Note: the PDK is modified. The flow below ran on ASAP7 with modified .lib files, in which the cells' delays, pin capacitances and power were randomly rescaled. The results are therefore not those of the original ASAP7. The other PDK files (.lef, .gds, wire RC) are unchanged.

==> src/rtl/tcdm_bank_arbiter.sv <==
// Per-bank N:1 round-robin arbiter for the TCDM crossbar. Granted master IDs are
// queued in order so each bank response is routed back to the master that issued it.
module tcdm_bank_arbiter #(
  parameter  int NUM_MASTER      = 4,
  parameter  int DATA_WIDTH      = 32,
  parameter  int ADDR_WIDTH      = 32,
  parameter  int BE_WIDTH        = DATA_WIDTH / 8,
  parameter  int MAX_OUTSTANDING = 4,
  localparam int IDW             = $clog2(NUM_MASTER),
  localparam int CNTW            = $clog2(MAX_OUTSTANDING + 1)
) (
  input  logic                                  clk_i,
  input  logic                                  resetn_i,
  // master side
  input  logic [NUM_MASTER-1:0]                 mas_req_i,
  output logic [NUM_MASTER-1:0]                 mas_gnt_o,
  input  logic [NUM_MASTER-1:0][ADDR_WIDTH-1:0] mas_addr_i,
  input  logic [NUM_MASTER-1:0]                 mas_wen_i,
  input  logic [NUM_MASTER-1:0][BE_WIDTH-1:0]   mas_be_i,
  input  logic [NUM_MASTER-1:0][DATA_WIDTH-1:0] mas_data_i,
  output logic [NUM_MASTER-1:0][DATA_WIDTH-1:0] mas_r_data_o,
  output logic [NUM_MASTER-1:0]                 mas_r_valid_o,
  input  logic [NUM_MASTER-1:0]                 mas_r_ready_i,
  // bank side
  output logic                                  slv_req_o,
  input  logic                                  slv_gnt_i,
  output logic [ADDR_WIDTH-1:0]                 slv_addr_o,
  output logic                                  slv_wen_o,
  output logic [BE_WIDTH-1:0]                   slv_be_o,
  output logic [DATA_WIDTH-1:0]                 slv_data_o,
  input  logic [DATA_WIDTH-1:0]                 slv_r_data_i,
  input  logic                                  slv_r_valid_i,
  output logic                                  slv_r_ready_o,
  // status
  output logic [CNTW-1:0]                       outstanding_o,
  output logic                                  resp_err_o
);

  localparam int PTRW = (MAX_OUTSTANDING > 1) ? $clog2(MAX_OUTSTANDING) : 1;

  logic [IDW-1:0]  r_rr;
  logic [IDW-1:0]  r_fifo [MAX_OUTSTANDING];
  logic [PTRW-1:0] r_rd_ptr;
  logic [PTRW-1:0] r_wr_ptr;
  logic [CNTW-1:0] r_count;
  logic            r_resp_err;

  logic [IDW-1:0]  w_winner;
  logic            w_found;
  logic [IDW-1:0]  w_head;
  logic            w_empty;
  logic            w_full;
  logic            w_push;
  logic            w_pop;

  assign w_empty = (r_count == '0);
  assign w_full  = (r_count == CNTW'(MAX_OUTSTANDING));
  assign w_head  = r_fifo[r_rd_ptr];

  // Scan starting at the round-robin pointer, wrapping once around all masters.
  always_comb begin
    int idx;
    // NOTE: every variable gets a default before the loop so no path leaves it
    // unassigned; otherwise synthesis infers a latch.
    w_winner = '0;
    w_found  = 1'b0;
    idx      = 0;
    for (int k = 0; k < NUM_MASTER; k++) begin
      idx = int'(r_rr) + k;
      if (idx >= NUM_MASTER) idx = idx - NUM_MASTER;
      if (!w_found && mas_req_i[idx]) begin
        w_winner = IDW'(idx);
        w_found  = 1'b1;
      end
    end
  end

  // Request channel: no bypass, a full FIFO blocks even when it pops this cycle.
  assign slv_req_o  = (|mas_req_i) & ~w_full;
  assign slv_addr_o = mas_addr_i[w_winner];
  assign slv_wen_o  = mas_wen_i[w_winner];
  assign slv_be_o   = mas_be_i[w_winner];
  assign slv_data_o = mas_data_i[w_winner];
  assign w_push     = slv_req_o & slv_gnt_i;

  always_comb begin
    mas_gnt_o           = '0;
    mas_gnt_o[w_winner] = w_push;
  end

  // Response channel: routed to the oldest outstanding ID.
  assign slv_r_ready_o = ~w_empty & mas_r_ready_i[w_head];
  assign w_pop         = slv_r_valid_i & slv_r_ready_o;
  assign mas_r_data_o  = {NUM_MASTER{slv_r_data_i}};

  always_comb begin
    mas_r_valid_o         = '0;
    mas_r_valid_o[w_head] = slv_r_valid_i & ~w_empty;
  end

  always_ff @(posedge clk_i or negedge resetn_i) begin
    if (!resetn_i) begin
      r_rr       <= '0;
      r_rd_ptr   <= '0;
      r_wr_ptr   <= '0;
      r_count    <= '0;
      r_resp_err <= 1'b0;
    end else begin
      if (w_push) begin
        r_rr     <= (w_winner == IDW'(NUM_MASTER - 1)) ? '0 : w_winner + IDW'(1);
        r_wr_ptr <= (r_wr_ptr == PTRW'(MAX_OUTSTANDING - 1)) ? '0 : r_wr_ptr + PTRW'(1);
      end
      if (w_pop) begin
        r_rd_ptr <= (r_rd_ptr == PTRW'(MAX_OUTSTANDING - 1)) ? '0 : r_rd_ptr + PTRW'(1);
      end
      case ({w_push, w_pop})
        2'b10:   r_count <= r_count + CNTW'(1);
        2'b01:   r_count <= r_count - CNTW'(1);
        default: r_count <= r_count;
      endcase
      if (slv_r_valid_i && w_empty) r_resp_err <= 1'b1;
    end
  end

  // NOTE: the ID storage has no reset; entries are only read once the count says
  // they were written, so clearing them would add reset fan-out for nothing.
  always_ff @(posedge clk_i) begin
    if (w_push) r_fifo[r_wr_ptr] <= w_winner;
  end

  assign outstanding_o = r_count;
  assign resp_err_o    = r_resp_err;

endmodule

==> config.mk <==
export PLATFORM = asap7
export DESIGN_NAME = tcdm_bank_arbiter
export DESIGN_NICKNAME = d
export VERILOG_FILES = /design/src/rtl/tcdm_bank_arbiter.sv
export SDC_FILE = /design/constraint.sdc
export NUM_CORES = 1
export LEC_CHECK = 0
export ABC_AREA = 0
export BC_NLDM_LIB_FILES = /design/modified/asap7sc7p5t_AO_RVT_FF_nldm_211120.lib /design/modified/asap7sc7p5t_INVBUF_RVT_FF_nldm_220122.lib /design/modified/asap7sc7p5t_OA_RVT_FF_nldm_211120.lib /design/modified/asap7sc7p5t_SIMPLE_RVT_FF_nldm_211120.lib /design/modified/asap7sc7p5t_SEQ_RVT_FF_nldm_220123.lib
export BUFFER_PORTS_ARGS = -buffer_cell BUFx2_ASAP7_75t_R
export CORE_AREA = 2 2 16.1 16.3
export CORNER = BC
export CTS_BUF_LIST = BUFx4_ASAP7_75t_R BUFx8_ASAP7_75t_R
export DETAILED_ROUTE_END_ITERATION = 16
export DIE_AREA = 0 0 18.1 18.3
export GPL_ROUTABILITY_DRIVEN = 0
export PLACE_DENSITY = 0.81
export SYNTH_ARGS = -nofsm -noshare
export SYNTH_HDL_FRONTEND = slang
export SYNTH_SLANG_ARGS = --single-unit
==> constraint.sdc <==
# times in ps, capacitances in fF
create_clock -name clk_i -period 346 [get_ports clk_i]
set_input_delay 34.6 -clock clk_i [delete_from_list [all_inputs] [get_ports clk_i]]
set_output_delay 34.6 -clock clk_i [all_outputs]
set_load 2 [all_outputs]
==> asap7_excerpts/config.mk <==
# Some lines of asap7/config.mk
# A value set with ?= is a default, which the design's own settings replace.
export DONT_USE_CELLS          = *x1p*_ASAP7* *xp*_ASAP7*
export DONT_USE_CELLS          += SDF* ICG*
export MIN_ROUTING_LAYER       ?= M2
export MIN_CLK_ROUTING_LAYER   ?= M4
export MAX_ROUTING_LAYER       ?= M7
==> asap7_excerpts/tech.lef <==
# Some lines of asap7/lef/asap7_tech_1x_201209.lef
LAYER M1
  TYPE ROUTING ;
  DIRECTION VERTICAL ;
  PITCH 0.036 ;
  WIDTH 0.018 ;
END M1
LAYER M2
  TYPE ROUTING ;
  DIRECTION HORIZONTAL ;
  WIDTH 0.018 ;
  PITCH 0.045 0.036 ;
END M2
LAYER M3
  TYPE ROUTING ;
  DIRECTION VERTICAL ;
  PITCH 0.036 ;
  WIDTH 0.018 ;
END M3
LAYER M4
  TYPE ROUTING ;
  DIRECTION HORIZONTAL ;
  PITCH 0.048 ;
  WIDTH 0.024 ;
END M4
LAYER M5
  TYPE ROUTING ;
  DIRECTION VERTICAL ;
  PITCH 0.048 ;
  WIDTH 0.024 ;
END M5
LAYER M6
  TYPE ROUTING ;
  DIRECTION HORIZONTAL ;
  PITCH 0.064 ;
  WIDTH 0.032 ;
END M6
LAYER M7
  TYPE ROUTING ;
  DIRECTION VERTICAL ;
  PITCH 0.064 ;
  WIDTH 0.032 ;
  TYPE ROUTING ;
  DIRECTION VERTICAL ;
END M7
# Some lines of asap7/lef/asap7sc7p5t_28_R_1x_220121a.lef
SITE asap7sc7p5t
  CLASS CORE ;
  SIZE 0.054 BY 0.270 ;
END asap7sc7p5t
==> asap7_excerpts/setRC.tcl <==
# Some lines of asap7/setRC.tcl
# Resistance in kohm and capacitance in fF, per um of wire. Final timing uses extracted values instead.
set_layer_rc -layer M2 -resistance 4.62311E-02 -capacitance 1.84542E-01
set_layer_rc -layer M3 -resistance 3.63251E-02 -capacitance 1.53955E-01
set_layer_rc -layer M4 -resistance 2.03083E-02 -capacitance 1.89434E-01
set_layer_rc -layer M5 -resistance 1.93005E-02 -capacitance 1.71593E-01
set_layer_rc -layer M6 -resistance 1.18619E-02 -capacitance 1.76146E-01
set_layer_rc -layer M7 -resistance 1.25311E-02 -capacitance 1.47030E-01
set_wire_rc -signal -resistance 3.23151E-02 -capacitance 1.73323E-01
set_wire_rc -clock -resistance 5.13971E-02 -capacitance 1.44549E-01
==> asap7_excerpts/modified/cells.lib <==
/* Modified .lib (not the original ASAP7 values) */
/* An excerpt, not the whole library; the values are the modified ones that the flow read. It holds,
   for a selection of cell families, the type with the most instances after synthesis of the first
   run. It also covers part of the worst setup path after layout of the first run. Delay tables are
   given for some arcs of that path, cut to the rows and columns near its slews and loads. The other
   tables are samples, cut to their first index points. Units and nominal conditions, the same in
   each file, are given once. Other cells, attributes and tables are omitted. */
/* /design/modified/asap7sc7p5t_AO_RVT_FF_nldm_211120.lib (modified) */
library (asap7sc7p5t_AO_RVT_FF_nldm_211120) {
  delay_model : table_lookup;
  capacitive_load_unit (1,ff);
  leakage_power_unit : "1pW";
  time_unit : "1ps";
  voltage_unit : "1V";
  nom_voltage : 0.77;
  lu_table_template (delay_template_7x7_x1) {
    variable_1 : input_net_transition;
    variable_2 : total_output_net_capacitance;
  }
  power_lut_template (power_template_7x7_x1) {
    variable_1 : input_transition_time;
    variable_2 : total_output_net_capacitance;
  }
  cell (AO211x2_ASAP7_75t_R) {
    area : 0.23328;
    pin (Y) {
      direction : output;
      function : "(A1 * A2) + (B) + (C)";
      timing () {
        related_pin : "A2";
        timing_sense : positive_unate;
        timing_type : combinational;
        cell_rise (delay_template_7x7_x1) {
          index_1 ("40, 80, 160");
          index_2 ("1.44, 2.88");
          values ( \
            "33.7702, 37.2995", \
            "40.6669, 44.3324", \
            "50.6313, 54.4288" \
          );
        }
      }
    }
    pin (A1) {
      direction : input;
      capacitance : 1.07896;
    }
    pin (A2) {
      direction : input;
      capacitance : 1.02242;
    }
    pin (B) {
      direction : input;
      capacitance : 0.976087;
    }
    pin (C) {
      direction : input;
      capacitance : 1.01959;
    }
  }
  cell (AO21x1_ASAP7_75t_R) {
    area : 0.08748;
    leakage_power () {
      value : 49.2091;
    }
    pin (Y) {
      direction : output;
      function : "(A1 * A2) + (B)";
      internal_power () {
        related_pin : "B";
        when : "(!A1 * !A2)";
        rise_power (power_template_7x7_x1) {
          index_1 ("5, 10");
          index_2 ("0.72, 1.44");
          values ( \
            "0.115844, 0.121293", \
            "0.110281, 0.114766" \
          );
        }
      }
    }
    pin (A1) {
      direction : input;
      capacitance : 0.669609;
    }
    pin (A2) {
      direction : input;
      capacitance : 0.684907;
    }
    pin (B) {
      direction : input;
      capacitance : 0.68522;
    }
  }
  cell (AOI21x1_ASAP7_75t_R) {
    area : 0.11664;
    pin (Y) {
      direction : output;
      function : "(!A1 * !B) + (!A2 * !B)";
      timing () {
        related_pin : "A1";
        timing_sense : negative_unate;
        timing_type : combinational;
        cell_fall (delay_template_7x7_x1) {
          index_1 ("10, 20, 40");
          index_2 ("0.36, 0.72, 1.44");
          values ( \
            "8.67036, 9.84349, 11.8383", \
            "10.8065, 12.2821, 14.9468", \
            "13.4175, 15.3565, 18.8612" \
          );
        }
      }
    }
    pin (A1) {
      direction : input;
      capacitance : 1.33897;
    }
    pin (A2) {
      direction : input;
      capacitance : 1.17695;
    }
    pin (B) {
      direction : input;
      capacitance : 1.34095;
    }
  }
}
/* /design/modified/asap7sc7p5t_INVBUF_RVT_FF_nldm_220122.lib (modified) */
library (asap7sc7p5t_INVBUF_RVT_FF_nldm_211120) {
  lu_table_template (delay_template_7x7_x1) {
    variable_1 : input_net_transition;
    variable_2 : total_output_net_capacitance;
  }
  power_lut_template (power_template_7x7_x1) {
    variable_1 : input_transition_time;
    variable_2 : total_output_net_capacitance;
  }
  cell (BUFx2_ASAP7_75t_R) {
    area : 0.0729;
    leakage_power () {
      value : 36.531;
    }
    pin (Y) {
      direction : output;
      function : "A";
      internal_power () {
        related_pin : "A";
        rise_power (power_template_7x7_x1) {
          index_1 ("5, 10, 20");
          index_2 ("1.44, 2.88");
          values ( \
            "0.16898, 0.176692", \
            "0.163922, 0.170637", \
            "0.159628, 0.164319" \
          );
        }
      }
    }
    pin (A) {
      direction : input;
      capacitance : 0.842481;
    }
  }
  cell (BUFx6f_ASAP7_75t_R) {
    area : 0.1458;
    pin (Y) {
      direction : output;
      function : "A";
      timing () {
        related_pin : "A";
        timing_sense : positive_unate;
        timing_type : combinational;
        cell_rise (delay_template_7x7_x1) {
          index_1 ("10, 20, 40, 80");
          index_2 ("11.52, 23.04, 46.08");
          values ( \
            "12.8444, 16.8352, 24.5498", \
            "14.7443, 18.7593, 26.4896", \
            "17.4041, 21.4177, 29.1852", \
            "20.8886, 24.9085, 32.5822" \
          );
        }
        cell_fall (delay_template_7x7_x1) {
          index_1 ("5, 10, 20");
          index_2 ("11.52, 23.04, 46.08");
          values ( \
            "11.8649, 15.4627, 22.304", \
            "13.1313, 16.7219, 23.5623", \
            "15.3883, 18.9769, 25.8355" \
          );
        }
      }
    }
    pin (A) {
      direction : input;
      capacitance : 1.94641;
    }
  }
  cell (INVx1_ASAP7_75t_R) {
    area : 0.04374;
    leakage_power () {
      value : 14.025;
    }
    pin (Y) {
      direction : output;
      function : "!A";
      timing () {
        related_pin : "A";
        timing_sense : negative_unate;
        timing_type : combinational;
        cell_rise (delay_template_7x7_x1) {
          index_1 ("20, 40, 80");
          index_2 ("1.44, 2.88");
          values ( \
            "12.0168, 16.7173", \
            "16.0016, 22.2983", \
            "21.6218, 30.0154" \
          );
        }
      }
    }
    pin (A) {
      direction : input;
      capacitance : 0.758925;
    }
  }
}
/* /design/modified/asap7sc7p5t_OA_RVT_FF_nldm_211120.lib (modified) */
library (asap7sc7p5t_OA_RVT_FF_nldm_211120) {
  lu_table_template (delay_template_7x7_x1) {
    variable_1 : input_net_transition;
    variable_2 : total_output_net_capacitance;
  }
  power_lut_template (power_template_7x7_x1) {
    variable_1 : input_transition_time;
    variable_2 : total_output_net_capacitance;
  }
  cell (OA211x2_ASAP7_75t_R) {
    area : 0.11664;
    leakage_power () {
      value : 83.5012;
    }
    pin (Y) {
      direction : output;
      function : "(A1 * B * C) + (A2 * B * C)";
      internal_power () {
        related_pin : "C";
        when : "(!A1 * A2 * B)";
        rise_power (power_template_7x7_x1) {
          index_1 ("5, 10");
          index_2 ("1.44, 2.88, 5.76");
          values ( \
            "0.253965, 0.260604, 0.270822", \
            "0.251609, 0.258024, 0.268331" \
          );
        }
      }
    }
    pin (A1) {
      direction : input;
      capacitance : 0.681869;
    }
    pin (A2) {
      direction : input;
      capacitance : 0.718728;
    }
    pin (B) {
      direction : input;
      capacitance : 0.550641;
    }
    pin (C) {
      direction : input;
      capacitance : 0.563549;
    }
  }
  cell (OAI21x1_ASAP7_75t_R) {
    area : 0.11664;
    pin (Y) {
      direction : output;
      function : "(!A1 * !A2) + (!B)";
      timing () {
        related_pin : "A2";
        timing_sense : negative_unate;
        timing_type : combinational;
        cell_rise (delay_template_7x7_x1) {
          index_1 ("20, 40");
          index_2 ("2.88, 5.76");
          values ( \
            "19.4982, 28.0573", \
            "23.8653, 33.401" \
          );
        }
      }
    }
    pin (A1) {
      direction : input;
      capacitance : 1.5614;
    }
    pin (A2) {
      direction : input;
      capacitance : 1.35944;
    }
    pin (B) {
      direction : input;
      capacitance : 1.7374;
    }
  }
}
/* /design/modified/asap7sc7p5t_SIMPLE_RVT_FF_nldm_211120.lib (modified) */
library (asap7sc7p5t_SIMPLE_RVT_FF_nldm_250407) {
  lu_table_template (delay_template_7x7) {
    variable_1 : input_net_transition;
    variable_2 : total_output_net_capacitance;
  }
  cell (AND3x1_ASAP7_75t_R) {
    area : 0.08748;
    cell_leakage_power : 32.2411;
    leakage_power () {
      value : 32.2411;
    }
    pin (Y) {
      direction : output;
      function : "(A * B * C)";
      timing () {
        related_pin : "A";
        timing_sense : positive_unate;
        timing_type : combinational;
        cell_rise (delay_template_7x7) {
          index_1 ("5, 10");
          index_2 ("0.72, 1.44");
          values ( \
            "11.8655, 13.7939", \
            "12.8114, 14.7291" \
          );
        }
      }
    }
    pin (A) {
      direction : input;
      capacitance : 0.868918;
    }
    pin (B) {
      direction : input;
      capacitance : 0.814555;
    }
    pin (C) {
      direction : input;
      capacitance : 0.858405;
    }
  }
  cell (NAND2x1_ASAP7_75t_R) {
    area : 0.08748;
    cell_leakage_power : 36.5114;
    leakage_power () {
      value : 36.5114;
    }
    pin (Y) {
      direction : output;
      function : "(!A) + (!B)";
      timing () {
        related_pin : "A";
        timing_sense : negative_unate;
        timing_type : combinational;
        cell_rise (delay_template_7x7) {
          index_1 ("5, 10, 20");
          index_2 ("0.72, 1.44, 2.88");
          values ( \
            "6.66925, 8.39119, 11.7384", \
            "8.07882, 9.81105, 13.181", \
            "10.5731, 12.6342, 16.137" \
          );
        }
      }
    }
    pin (A) {
      direction : input;
      capacitance : 1.13293;
    }
    pin (B) {
      direction : input;
      capacitance : 1.13458;
    }
  }
  cell (NOR2x1_ASAP7_75t_R) {
    area : 0.08748;
    cell_leakage_power : 20.1841;
    leakage_power () {
      value : 20.1841;
    }
    pin (Y) {
      direction : output;
      function : "(!A * !B)";
      timing () {
        related_pin : "A";
        timing_sense : negative_unate;
        timing_type : combinational;
        cell_rise (delay_template_7x7) {
          index_1 ("5, 10");
          index_2 ("0.72, 1.44");
          values ( \
            "5.97205, 7.63477", \
            "7.04476, 8.76055" \
          );
        }
      }
    }
    pin (A) {
      direction : input;
      capacitance : 1.03497;
    }
    pin (B) {
      direction : input;
      capacitance : 1.04898;
    }
  }
  cell (OR3x1_ASAP7_75t_R) {
    area : 0.08748;
    cell_leakage_power : 29.1227;
    leakage_power () {
      value : 29.1227;
    }
    pin (Y) {
      direction : output;
      function : "(A) + (B) + (C)";
      timing () {
        related_pin : "A";
        timing_sense : positive_unate;
        timing_type : combinational;
        cell_rise (delay_template_7x7) {
          index_1 ("5, 10, 20");
          index_2 ("0.72, 1.44, 2.88");
          values ( \
            "11.4834, 13.876, 18.3607", \
            "13.101, 15.4967, 19.99", \
            "15.3106, 17.7408, 22.2956" \
          );
        }
      }
    }
    pin (A) {
      direction : input;
      capacitance : 0.843267;
    }
    pin (B) {
      direction : input;
      capacitance : 0.791011;
    }
    pin (C) {
      direction : input;
      capacitance : 0.833686;
    }
  }
  cell (TIEHIx1_ASAP7_75t_R) {
    area : 0.04374;
    cell_leakage_power : 0.605392;
    leakage_power () {
      value : 0.605392;
    }
    pin (H) {
      direction : output;
      function : "1";
    }
  }
  cell (XNOR2x2_ASAP7_75t_R) {
    area : 0.16038;
    cell_leakage_power : 80.2698;
    leakage_power () {
      value : 80.2698;
    }
    pin (Y) {
      direction : output;
      function : "(A * B) + (!A * !B)";
      timing () {
        related_pin : "A";
        timing_sense : non_unate;
        timing_type : combinational;
        cell_rise (delay_template_7x7) {
          index_1 ("5, 10, 20");
          index_2 ("1.44, 2.88, 5.76");
          values ( \
            "15.7588, 17.4821, 20.5759", \
            "16.6369, 18.3643, 21.455", \
            "18.1738, 19.8989, 22.9976" \
          );
        }
      }
    }
    pin (A) {
      direction : input;
      capacitance : 1.22293;
    }
    pin (B) {
      direction : input;
      capacitance : 1.1462;
    }
  }
}
/* /design/modified/asap7sc7p5t_SEQ_RVT_FF_nldm_220123.lib (modified) */
library (asap7sc7p5t_SEQ_RVT_FF_nldm_220123) {
  lu_table_template (delay_template_7x7) {
    variable_1 : input_net_transition;
    variable_2 : total_output_net_capacitance;
  }
  cell (DFFASRHQNx1_ASAP7_75t_R) {
    area : 0.37908;
    leakage_power () {
      value : 141.097;
    }
    pin (QN) {
      direction : output;
      function : "IQN";
      timing () {
        related_pin : "CLK";
        timing_sense : non_unate;
        timing_type : rising_edge;
        cell_fall (delay_template_7x7) {
          index_1 ("5, 10, 20, 40");
          index_2 ("1.44, 2.88");
          values ( \
            "46.1024, 53.3025", \
            "47.8548, 55.0557", \
            "51.0422, 58.253", \
            "55.7696, 62.9698" \
          );
        }
      }
    }
    pin (CLK) {
      direction : input;
      capacitance : 0.62894;
    }
    pin (D) {
      direction : input;
      capacitance : 0.779286;
    }
    pin (RESETN) {
      direction : input;
      capacitance : 1.00364;
    }
    pin (SETN) {
      direction : input;
      capacitance : 1.45558;
    }
    ff (IQN,IQNN) {
      clear : "!SETN";
      clocked_on : "CLK";
      next_state : "!D";
      preset : "!RESETN";
    }
  }
}
# results with the modified .lib
# Word-level counts from Yosys, hierarchy flattened
# Memories as Yosys holds them, arrays and structs flattened.
# Index checks and enable logic that the tools add are counted.
# op_classes
reduce_logical	12
bitwise	9
mux	43
order_cmp	12
eq_ne	6
addsub	12
n_mul	0
shift	0
div	0
# ops
op	n
32-bit 2-to-1 mux	6
32-bit binary-select mux with 2-bit select	2
32-bit by 4-bit < comparator with 1-bit output (second input constant)	4
1-bit 2-to-1 mux	17
2-bit 2-to-1 mux	7
1-bit binary-select mux with 2-bit select	6
3-bit by 3-bit subtractor with 4-bit output (second input constant)	3
3-bit greater-or-equal comparator (second input constant)	3
4-bit bitwise AND	2
4-bit binary-select mux with 2-bit select	1
2-bit equality test (second input constant)	4
2-bit by 1-bit adder with 2-bit output (second input constant)	3
2-bit by 2-bit adder with 3-bit output (second input constant)	2
1-bit logical AND	6
2-bit by 3-bit < comparator with 1-bit output (second input constant)	2
3-bit one-hot mux with 2 select lines	1
1-bit bitwise AND	5
1-bit demux with 2-bit select	2
2-bit by 1-bit greater-or-equal comparator with 1-bit output (second input constant)	2
4-bit 2-to-1 mux	1
4-bit OR reduction	1
2-bit by 3-bit subtractor with 4-bit output (second input constant)	1
2-bit by 1-bit adder with 3-bit output (second input constant)	1
3-bit by 1-bit adder with 3-bit output (second input constant)	1
8 further kinds	11
# totals
in_bits	320
wordCells	100
mem_bits_rw	8
output_inout_bits	211
ff_bits	10
rom_bits	0
latchBits	0
n_memories	1
# mem_list
memory	depth	width	read_ports	rd_ports_with_merged_regs	write_ports	line_no	source
r_fifo	4	2	1	0	1	42	logic [IDW-1:0] r_fifo [MAX_OUTSTANDING];

# Logic depth before layout (Yosys ltp)
# Gate-level depths: netlist of the first run.
# depth
word_depth	20
mapped_depth	8
mapped_depth_nobuf	6

# Least setup slack after synthesis of the first run
# Ideal clock, no wire load.
# synth_timing
path_kind	reg2out
startpoint	register r_rr[1]
endpoint	output port slv_addr_o[29]
path_buffers	2
arrival_time_ps	240.4
required_time_ps	311.4
slack_ps	71.0
stages_incl_launch_ff	9
path_cell_list	DFFASRHQNx1 -> INVx1 -> AOI21x1 -> OA21x2 -> OAI21x1 -> BUFx2 -> BUFx2 -> AO211x2 -> OA21x2
# synth_via
elab_chain_len	17
elab_cells_between_ends	42
cone_classes	7 x add/sub; 4 x order compare; 25 x mux; 6 x reduce/logical
# synth_lines
element	line_no	source
from (decl)	41	logic [IDW-1:0] r_rr;
from (signal assigned)	110	r_rr <= (w_winner == IDW'(NUM_MASTER - 1)) ? '0 : w_winner + IDW'(1);
branches (longest 14 deep; another with 3-bit by 3-bit subtractor with 4-bit output)	-	
2-bit 2-to-1 mux (*)	71	if (!w_found && mas_req_i[idx]) begin
32-bit binary-select mux with 2-bit select (*)	80	assign slv_addr_o = mas_addr_i[w_winner];
32-bit 2-to-1 mux (implied by the code) (*)	80	
to (decl)	27	output logic [ADDR_WIDTH-1:0] slv_addr_o,
# Mark *: on every way between the ends. The select of a mux whose other input is x is not followed.

# Worst setup path in the final report of the first run
# layout_timing
startpoint	register r_rr[1]
endpoint	output port slv_data_o[18]
# layout_via
elab_chain_len	17
elab_cells_between_ends	42
cone_classes	7 x add/sub; 4 x order compare; 25 x mux; 6 x reduce/logical
# layout_lines
element	line_no	source
branches (longest 14 deep; another with 3-bit by 3-bit subtractor with 4-bit output)	-	
2-bit 2-to-1 mux (*)	71	
32-bit binary-select mux with 2-bit select (*)	83	assign slv_data_o = mas_data_i[w_winner];
32-bit 2-to-1 mux (implied by the code) (*)	83	
to (decl)	30	output logic [DATA_WIDTH-1:0] slv_data_o,
# Marks and branches as above.

# Cells and area after synthesis of the first run, for the excerpt's cell types
# synth_cell_usage
lib_cell	n	total_area_um2
BUFx2	204	14.872
OA211x2	143	16.680
AO21x1	85	7.436
AO211x2	70	16.330
INVx1	19	0.831
AND3x1	15	1.312
NOR2x1	14	1.225
DFFASRHQNx1	10	3.791
NAND2x1	8	0.700
XNOR2x2	6	0.962
OR3x1	5	0.437
BUFx6f	3	0.437
OAI21x1	3	0.350
AOI21x1	2	0.233
TIEHIx1	1	0.044
other types (14)	99	11.941
total	687	77.580

# Cell delays on the worst setup path of the routed design of the first run
# Extracted parasitics: loads include the wires, and delays are computed at the effective capacitance, not at the whole load.
# layout_path_start
path_kind	reg2out
launch_clk_at_ps	29.7
# layout_path_arcs
lib_cell	arc	edges	input_wire_delay_ps	input_slew_ps	fanout	output_load_fF	arc_delay_ps
DFFASRHQNx1	CLK -> QN	rise -> fall	0.0	13.4	2	1.92	51.3
INVx1	A -> Y	fall -> rise	0.0	25.2	2	2.13	15.5
AOI21x1	A1 -> Y	rise -> fall	0.1	19.7	1	0.89	12.8
OA21x2	A1 -> Y	fall -> fall	0.1	15.0	1	2.02	23.3
BUFx6f	A -> Y	fall -> fall	0.2	11.3	12	13.46	11.3
OAI21x1	A2 -> Y	fall -> rise	6.4	22.9	2	4.08	23.6
BUFx6f	A -> Y	rise -> rise	0.3	47.3	12	14.79	17.7
BUFx6f	A -> Y	rise -> rise	3.0	17.9	41	41.19	16.1
AO211x2	A2 -> Y	rise -> rise	16.5	60.7	1	2.16	39.0
OA21x2	B -> Y	rise -> rise	0.5	16.1	1	0.89	20.0
BUFx2	A -> Y	rise -> rise	0.1	9.1	1	2.28	11.3
# layout_path_end
arrival_time_ps	299.0
required_time_ps	311.4
slack_ps	12.4

# results with the modified .lib
==> impl_metrics.json, run 1 <==
{
  "status": "complete, no violations",
  "setup_ws_ps": 12.4,
  "rows": 52,
  "crit_top_cell": "BUFx6f",
  "nNetsFinal": 1210,
  "grt_max_degree": 94,
  "rsz0062_at_grt": "no",
  "avgViaCountPerCell": 8.00,
  "clock_tree.buffer_depth": 2,
  "regArea_um2": 6.12,
  "dp.cells": 983,
  "endpoint_kind": "output port",
  "ys_seq_area_frac": 0.0789,
  "worst_setup_path_start_kind": "flip-flop",
  "p_per_area_mw_per_mm2": 19600,
  "setup_viol": 0,
  "vdd_drop_max_uv": 6240,
  "power.share.sequential": 0.088,
  "clk_pin_slew_ps": 13,
  "die-area_um2": 331,
  "postPlaceCellArea_um2": 95.0,
  "core_area_um2": 197,
  "path_cells": "INVx1, AOI21x1, OA21x2, BUFx6f, OAI21x1, BUFx6f, BUFx6f, AO211x2, OA21x2, BUFx2",
  "final_antenna_net_count": 0,
  "p_clk_frac": 0.030,
  "cp.arrival_ps": 299,
  "clk_latency_ps": 30,
  "p_leak_nw": 29.7,
  "netSwitchingPower_uw": 940,
  "pre_cts_ws_ps": 41.2,
  "vias": 7944,
  "cp_slowest_cell": "DFFASRHQNx1",
  "worstPathRequired_ps": 311,
  "tightest_slew_ps": 229,
  "final_cells": 993,
  "nFillCells": 1002,
  "start_util": 0.394,
  "grt_pass1_vias": 7360,
  "port_buffers": 370,
  "yosysUniqueCellTypes": 29,
  "numCtsBuffers": 3,
  "finalPower_mw": 1.89,
  "hold_slack_ps": 5.11,
  "combinationalPowerShare": 0.882,
  "timing.rr.end": "outstanding_o[1]$_DFFE_PN0P_",
  "h-tree-depth": 1,
  "drt_iter0_drc": 222,
  "relSlewSlack": 0.284,
  "crit-reg2reg-launch": "r_rd_ptr[0]$_DFFE_PN0P_",
  "area_growth_pct": 24.0,
  "grt-ovfl-total": 0,
  "synth_cells": 687,
  "clock_sinks": 18,
  "yosysWarnings": 1,
  "wl_mm": 3.02,
  "critPathMaxStageDelay_ps": 51,
  "path_max_fanout": 41,
  "hold_viol": 0,
  "dp_hpwl_mm": 2.47,
  "period_needed_ps": 334,
  "worstRegToRegCells": 5,
  "drc_errors": 0,
  "io_pins": 531,
  "power.internal_uw": 950,
  "setup_tns_ps": 0,
  "die_h_um": 18.3,
  "syn-cell-area_um2": 77.6,
  "min_period_over_period": 0.964,
  "ys_seq_elements": 18,
  "root_buffer": "BUFx4",
  "maxSlewViolCount": 0,
  "final.setup_skew_ps": 1.36,
  "timing.fmax_ghz": 3.00,
  "num_antenna_cells": 0,
  "crit_type": "flip-flop to output port",
  "fin_util": 0.488,
  "cts_tree": "built",
  "track_usage": 0.101,
  "drive_gt1_frac": 0.795,
  "syn_avg_cell_area_um2": 0.113,
  "stdcell_area_um2": 96.2,
  "dr.pass1.iters": 4,
  "routedWlPerCell_um": 3.04,
  "grt_first_pass_wirelength_mm": 4.28,
  "multi_input_area_um2": 55.3,
  "hold_class": "primary input to async pin",
  "max-cap-violations": 0,
  "swShare": 0.498,
  "die_w_um": 18.1,
  "rrSetupSlack_ps": 77
}
[Yosys cell counts, drive strengths merged]
cell,count,area (um^2)
AO22,3,0.394
NOR2,14,1.22
OA31,1,0.219
AND4,1,0.117
BUF,208,15.4
OA211,143,16.7
DFFHQN,8,2.33
AO21,86,7.54
AOI22,1,0.146
AND2,3,0.262
OR3,6,0.539
NAND2,8,0.700
AOI21,2,0.233
XOR2,1,0.160
AO211,70,16.3
OAI21,3,0.350
OA21,73,7.45
TIEHI,1,0.0437
AND3,15,1.31
DFFASRHQN,10,3.79
XNOR2,6,0.962
AO221,1,0.146
INV,19,0.831
OR2,3,0.262
NAND3,1,0.160
[worst max-delay path by stage]
stage,cells past startpoint,to,startpoint
global route,10,slv_data_o[18],r_rr[1]$_DFFE_PN0P_
floorplan,8,slv_addr_o[29],r_rr[1]$_DFFE_PN0P_
global placement,9,slv_data_o[9],r_rr[1]$_DFFE_PN0P_
detailed placement,9,slv_data_o[18],r_rr[1]$_DFFE_PN0P_
CTS,9,slv_data_o[18],r_rr[1]$_DFFE_PN0P_
finish,10,slv_data_o[18],r_rr[1]$_DFFE_PN0P_
[sequential cells by signal, indices dropped and copies added, names as in the netlist]
name	count
r_fifo	8
outstanding_o	3
r_rd_ptr	2
r_rr	2
r_wr_ptr	2
resp_err_o	1
[placed cells by master, fill, tap and decap left out, types with 5 or more instances in the layout]
cell	count
BUFx6f	8
OA21x2	73
DFFASRHQNx1	10
AO21x1	83
TIEHIx1	10
XNOR2x2	6
BUFx3	16
OR3x1	5
NAND2x1	7
DFFHQNx1	8
AO211x2	70
INVx1	19
AND3x1	15
BUFx2	371
OA211x2	143
NOR2x1	14
[what timing repair did]
item | 4_1_cts | 5_1_grt
setup buffers | 0 | 5
hold buffers | 1 | 0
hold endpoints to repair | 10 | 0
setup endpoints to repair | 0 | 47
resized for setup | 0 | 5
[power groups by stage]
stage | clock (mW) | sequential, mW | combinational, mW
detailed placement | 0 | 0.168 | 1.65
CTS | 0.0563 | 0.167 | 1.66
floorplan | 0 | 0.160 | 1.36
global route | 0.0588 | 0.169 | 1.73
finish | 0.0558 | 0.166 | 1.67
global placement | 0 | 0.168 | 1.65
[kinds of logic after synthesis]
| family | synth area share |
|---|---|
| compound gates | 0.638 |
| buf+inv | 0.209 |
| simple gates | 0.0590 |
| other cells | 0.000564 |
| xor+xnor | 0.0145 |
| flops | 0.0789 |
[layout make-up]
cell class | count | area share
Multi-Input combinational cell | 441 | 0.575
Timing Repair Buffer | 397 | 0.312
Sequential cell | 18 | 0.0637
Tap cell | 104 | 0.0315
Inverter | 19 | 0.00864
Clock buffer | 4 | 0.00500
Tie cell | 10 | 0.00455
[worst max-delay path: cells and delay by family, from the launching register on]
kind | cells | cell delay [ps]
compound gates | 5 | 119
buf+inv | 5 | 72
flops | 1 | 51
[routing by layer]
| layer | wire length, um | global-route usage |
|---|---|---|
| M2 | 876 | 0.179 |
| M3 | 1170 | 0.171 |
| M4 | 528 | 0.0778 |
| M5 | 397 | 0.0719 |
| M6 | 39 | 0.0129 |
| M7 | 0 | 0 |
(Power assumes the default switching activity.)
==> inputs of run 2 (changes only) <==
CORE_AREA = 0.8 0.8 17.7 17.9   (was 2 2 16.1 16.3)
DIE_AREA = 0 0 18.5 18.7   (was 0 0 18.1 18.3)
PLACE_DENSITY = default   (was 0.81)
# results with the modified .lib
==> run 2 against run 1 <==
Effect of this change: the run now ends with setup timing unresolved; die area is 4.4% higher; combinational power barely moved; routed wire length shrank 8.1%; critical endpoint is now slv_addr_o[19]; largest power group unchanged.
==> impl_metrics.json, run 2 (synthesis gave the netlist of run 1 again) <==
{
  "status": "complete, but fails checks",
  "violations": "setup timing",
  "track_usage": 0.0886,
  "io_pins": 531,
  "root_buffer": "BUFx4",
  "hold_slack_ps": 6.72,
  "p_leak_nw": 29.3,
  "clock_tree.buffer_depth": 2,
  "die_w_um": 18.5,
  "setup_ws_ps": -43.3,
  "worstPathRequired_ps": 311,
  "final_cells": 1008,
  "rsz0062_at_grt": "no",
  "dp.cells": 1003,
  "timing.fmax_ghz": 2.57,
  "numCtsBuffers": 3,
  "drive_gt1_frac": 0.791,
  "final_antenna_net_count": 0,
  "area_growth_pct": 23.6,
  "hold_class": "primary input to async pin",
  "min_period_over_period": 1.13,
  "dp_hpwl_mm": 2.14,
  "worstRegToRegCells": 5,
  "largest_reg_flops": 8,
  "rows": 63,
  "setup_viol": 33,
  "max-cap-violations": 0,
  "mostFrequentLayoutCell": "BUFx2",
  "vias": 7856,
  "crit_type": "flip-flop to output port",
  "tightest_slew_ps": 293,
  "worst_setup_path_start_kind": "flip-flop",
  "drc_errors": 0,
  "pre_cts_ws_ps": 56.4,
  "start_util": 0.271,
  "setup_tns_ps": -931,
  "clk_pin_slew_ps": 14,
  "final.setup_skew_ps": 1.96,
  "die_h_um": 18.7,
  "cts_setup_buffers": 0,
  "die-area_um2": 346,
  "port_buffers": 370,
  "h-tree-depth": 1,
  "hold_viol": 0,
  "clk_latency_ps": 30,
  "p_per_area_mw_per_mm2": 19500,
  "rrSetupSlack_ps": 76,
  "final_cell_mix": "BUFx2, OA211x2, AO21x1",
  "vdd_drop_max_uv": 5150,
  "maxSlewViolCount": 0,
  "routedWlPerCell_um": 2.75,
  "relSlewSlack": 0.0847,
  "avgViaCountPerCell": 7.79,
  "endpoint_kind": "output port",
  "nNetsFinal": 1203,
  "cp.arrival_ps": 355,
  "dr.pass1.iters": 4,
  "grt_pass1_vias": 7452,
  "grt-ovfl-total": 0,
  "num_antenna_cells": 0,
  "period_needed_ps": 389,
  "largest-register": "r_fifo",
  "grt_max_degree": 98,
  "cts_tree": "built",
  "wl_mm": 2.77,
  "crit_end": "slv_addr_o[19]",
  "nFillCells": 1431,
  "crit_start": "r_rr[0]$_DFFE_PN0P_",
  "core_area_um2": 287,
  "grt_first_pass_wirelength_mm": 3.93,
  "drt_iter0_drc": 206,
  "crit-reg2reg-launch": "r_rd_ptr[0]$_DFFE_PN0P_",
  "timing.rr.end": "outstanding_o[1]$_DFFE_PN0P_",
  "path_max_fanout": 80,
  "clock_sinks": 18
}
-- run 2: worst max-delay path, cell delays in order, from the launching register on --
cell and delay, ps:
DFFASRHQNx1 61, AO21x1 28, NAND2x2 12, BUFx6f 14
OA211x2 83, AO21x1 26, OA21x2 22, BUFx2 12
-- run 2: worst min path at each step --
stage / from / end / slack, ps
6_report: resetn_i / r_rd_ptr[0]$_DFFE_PN0P_ / 7
5_1_grt: resetn_i / resp_err_o$_DFFE_PN0P_ / 7
4_1_cts: resetn_i / resp_err_o$_DFFE_PN0P_ / 6
3_5_place_dp: resetn_i / resp_err_o$_DFFE_PN0P_ / 35
3_3_place_gp: resetn_i / resp_err_o$_DFFE_PN0P_ / 35
2_1_floorplan: resetn_i / outstanding_o[0]$_DFFE_PN0P_ / 15
-- run 2: cell type report --
cell class / instances / area (um^2) / area share
Sequential cell: 18 / 6.12 / 0.0638
Inverter: 19 / 0.831 / 0.00867
Timing Repair Buffer: 390 / 29.2 / 0.305
Clock buffer: 3 / 0.306 / 0.00319
Multi-Input combinational cell: 441 / 55.3 / 0.576
Tie cell: 10 / 0.437 / 0.00456
Clock inverter: 1 / 0.0437 / 0.000456
Tap cell: 126 / 3.67 / 0.0383
-- run 2: stage by stage --
stage	util	area [um^2]	power, mW
after global routing	0.335	95.9	1.93
after global placement	0.333	95.5	1.81
final	0.335	95.9	1.87
after floorplan	-	78.0	1.52
after detailed placement	0.333	95.5	1.82
after CTS	0.335	95.9	1.87
-- run 2: power by group --
part	internal (mW)	total, mW	switching, mW	leakage, nW
logic	0.802	1.66	0.853	27.4
clock network	0.0163	0.0465	0.0303	0.103
registers	0.119	0.166	0.0474	1.81
-- run 2: routing by layer --
layer,share of wire,routed length (um),track usage
M6,0.014,40,0.0131
M7,0,0,0
M2,0.35,981,0.188
M5,0.11,303,0.0481
M3,0.40,1110,0.152
M4,0.12,338,0.0431
-- run 2: what timing repair did --
action / CTS / global route
hold buffers: 1 / 0
hold endpoints to repair: 10 / 0
resized for setup: 0 / 0
==> inputs of run 3 (changes only) <==
ABC_AREA = 1   (was 0)
BUFFER_PORTS_ARGS = default   (was -buffer_cell BUFx2_ASAP7_75t_R)
CORE_AREA = 0.8 0.8 17.6 17.8   (was 0.8 0.8 17.7 17.9)
DIE_AREA = 0 0 18.4 18.6   (was 0 0 18.5 18.7)
DONT_BUFFER_PORTS = 1   (was default)
SETUP_SLACK_MARGIN = 2.0   (was default)
# results with the modified .lib
==> run 3 against run 2 <==
Effect of this change: the flow now finishes without violations; sequential share of layout area fell by 0.088 points; final cell count fell by 0.50%; hold slack got worse by 1.1 ps; global-route usage fell by 0.78 points; clock-buffer cell count rose by 1; critical path depth rose by 8; clock skew barely moved; register-to-register slack barely moved; via count fell by 8.1%; synthesized cell count rose by 46%; critical endpoint is now slv_addr_o[0]; largest cell class unchanged.
==> impl_metrics.json, run 3 <==
{
  "status": "complete, no violations",
  "hold_viol": 0,
  "track_usage": 0.0807,
  "yosysWarnings": 1,
  "grt_max_degree": 60,
  "rsz0062_at_grt": "yes",
  "grt_pass1_vias": 6640,
  "path_cells": "BUFx5, BUFx6f, OAI21x1, NAND2x1, NAND2x1, INVx1, NAND2x1, NAND3x2, BUFx3, NAND2x2, BUFx6f, BUFx10, AND3x1, NOR2x1, NAND2x1",
  "dr_wl_m4_um": 305,
  "drive_gt1_frac": 0.119,
  "setup_viol": 0,
  "cp_num_buf_inv": 6,
  "ys_seq_elements": 18,
  "synth_top_area_share": 0.278,
  "final.setup_skew_ps": 1.94,
  "endpoint_kind": "output port",
  "die-area_um2": 342,
  "synth_cells": 1003,
  "rows": 62,
  "die_w_um": 18.4,
  "ys_seq_area_frac": 0.0627,
  "crit-reg2reg-launch": "r_rr[0]$_DFFE_PN0P_",
  "syn-cell-area_um2": 97.6,
  "critPathMaxStageDelay_ps": 52,
  "max-cap-violations": 0,
  "dr_wl_m3_mm": 1.02,
  "dp_hpwl_mm": 2.01,
  "yosysMostFrequentCell": "NAND2x1",
  "area_growth_pct": -0.359,
  "numCtsBuffers": 3,
  "dr.pass1.iters": 3,
  "largest_reg_flops": 8,
  "synth_ff_type": "DFFASRHQNx1",
  "synth_xor_xnor_area_share": 0.0131,
  "vias": 7218,
  "root_buffer": "BUFx4",
  "io_pins": 531,
  "wl_mm": 2.50,
  "postPlaceCellArea_um2": 91.5,
  "synth_top_cells_by_count": "NAND2x1, BUFx2, NOR2x1",
  "drt_iter0_drc": 197,
  "clk_latency_ps": 30,
  "synth-simple-area-share": 0.709,
  "clock_tree.buffer_depth": 2,
  "final_antenna_net_count": 0,
  "min_period_over_period": 0.973,
  "clock_sinks": 18,
  "core_area_um2": 280,
  "synth_comb_area_leader": "simple AND/OR/NAND/NOR gates",
  "stdcell_area_um2": 97.2,
  "die_h_um": 18.6,
  "cp.arrival_ps": 302,
  "async_reset_ff_frac": 0.556,
  "worstRegToRegCells": 13,
  "timing.rr.end": "r_rr[1]$_DFFE_PN0P_",
  "rrSetupSlack_ps": 78,
  "tightest_slew_ps": 90.8,
  "nNetsFinal": 1200,
  "start_util": 0.348,
  "mostFrequentLayoutCell": "NAND2x1",
  "largest-register": "r_fifo",
  "netlist_top_cells_area": "NAND2x1, BUFx2, NAND3x1, NOR3x1, NOR2x1",
  "avgViaCountPerCell": 7.20,
  "final_cell_mix": "NAND2x1, NOR2x1, INVx1",
  "cp_slowest_cell": "DFFASRHQNx1",
  "worst_setup_path_start_kind": "flip-flop",
  "crit_start": "r_rr[0]$_DFFE_PN0P_",
  "h-tree-depth": 1,
  "clk_pin_slew_ps": 14,
  "hold_class": "primary input to async pin",
  "crit_top_cell": "NAND2x1",
  "timing.fmax_ghz": 2.97,
  "path_delay_family": "simple AND/OR/NAND/NOR gates",
  "grt_first_pass_wirelength_mm": 3.57,
  "yosysUniqueCellTypes": 26,
  "num_antenna_cells": 0,
  "routedWlPerCell_um": 2.49,
  "worstPathRequired_ps": 311,
  "drt-m2-wl_um": 885,
  "crit_type": "flip-flop to output port",
  "grt-ovfl-total": 0,
  "port_buffers": 0,
  "syn_avg_cell_area_um2": 0.0973,
  "synth.largest_area_cell": "NAND2x1",
  "cts_tree": "built",
  "synth_compound_area_frac": 0.0236,
  "synthAdderAreaFrac": 0,
  "maxSlewViolCount": 0,
  "period_needed_ps": 337,
  "relSlewSlack": 0.716,
  "drc_errors": 0,
  "path_max_fanout": 30
}
-- run 3: changes by cell type after synthesis, sizes merged, moves of 70 or more --
cell	previous run	this run
AND3	15	85
OA211	143	0
INV	19	102
NOR2	14	109
NOR3	0	73
AO211	70	0
NAND3	1	75
OA21	73	2
NAND2	8	311
AO21	86	10
-- run 3: what timing repair did --
action	CTS	global route
cloned	0	3
setup buffers	1	13
endpoints found under the hold margin	10	0
endpoints found under the setup margin	65	66
hold buffers	2	0
resized for setup	0	55
pin swaps	0	47
-- run 3: worst max path at each step --
stage | to | slack (ps) | cells after the start
2_1_floorplan | slv_addr_o[0] | 59 | 13
3_3_place_gp | slv_data_o[15] | 26 | 14
5_1_grt | slv_data_o[31] | -2 | 16
6_report | slv_addr_o[0] | 9 | 15
3_5_place_dp | slv_data_o[15] | 25 | 14
4_1_cts | slv_addr_o[31] | 8 | 13
-- run 3: cell type report --
cell class                 count  area, um^2
sequential                    18        6.12
timing repair buffer          53        7.20
inverter                     102        4.51
clock buffer                   4       0.481
multi-input combinational    692        74.9
tie                           10       0.437
tap                          124        3.62
fill                        1385         183
-- run 3: worst reg2reg max path, stage delays in order (launching register included) --
cell and delay [ps]:
DFFASRHQNx1 52, BUFx5 21, NAND2x1 14, OAI21x1 17, NAND2x1 12, NAND2x1 10
NOR2x1 13, BUFx3 12, NAND3x1 10, AND2x4 20, BUFx6f 25, NAND2x1 28
NAND3x1 9, NAND2x1 8
-- run 3: through the flow --
| stage | utilization | hold WS (ps) | worst slack (ps) | TNS, ps | cells |
|---|---|---|---|---|---|
| 2_1_floorplan | - | 15.3 | 59.1 | 0 | 1012 |
| 3_3_place_gp | 0.326 | 15.7 | 26.4 | 0 | 980 |
| 3_5_place_dp | 0.326 | 15.7 | 25.1 | 0 | 980 |
| 4_1_cts | 0.329 | 6.05 | 8.40 | 0 | 987 |
| 5_1_grt | 0.347 | 5.81 | -2.27 | -7.36 | 1003 |
| 6_report | 0.347 | 5.66 | 9.20 | 0 | 1003 |
-- run 3: per-layer routing --
layer	vias to the layer above	GRT usage
M1	2710	-
M5	103	0.0436
M6	2	0.00900
M4	284	0.0360
M7	-	0
M3	565	0.141
M2	3554	0.174
-- run 3: cell families after synthesis --
logic type      Yosys count
simple gates            662
xor+xnor                  8
compound gates           22
flops                    18
buf+inv                 292
other cells               1
Power of run 3 is left out: the tool's default activity adds up to more than one toggle a clock period on the data nets, which glitch-free logic cannot reach.
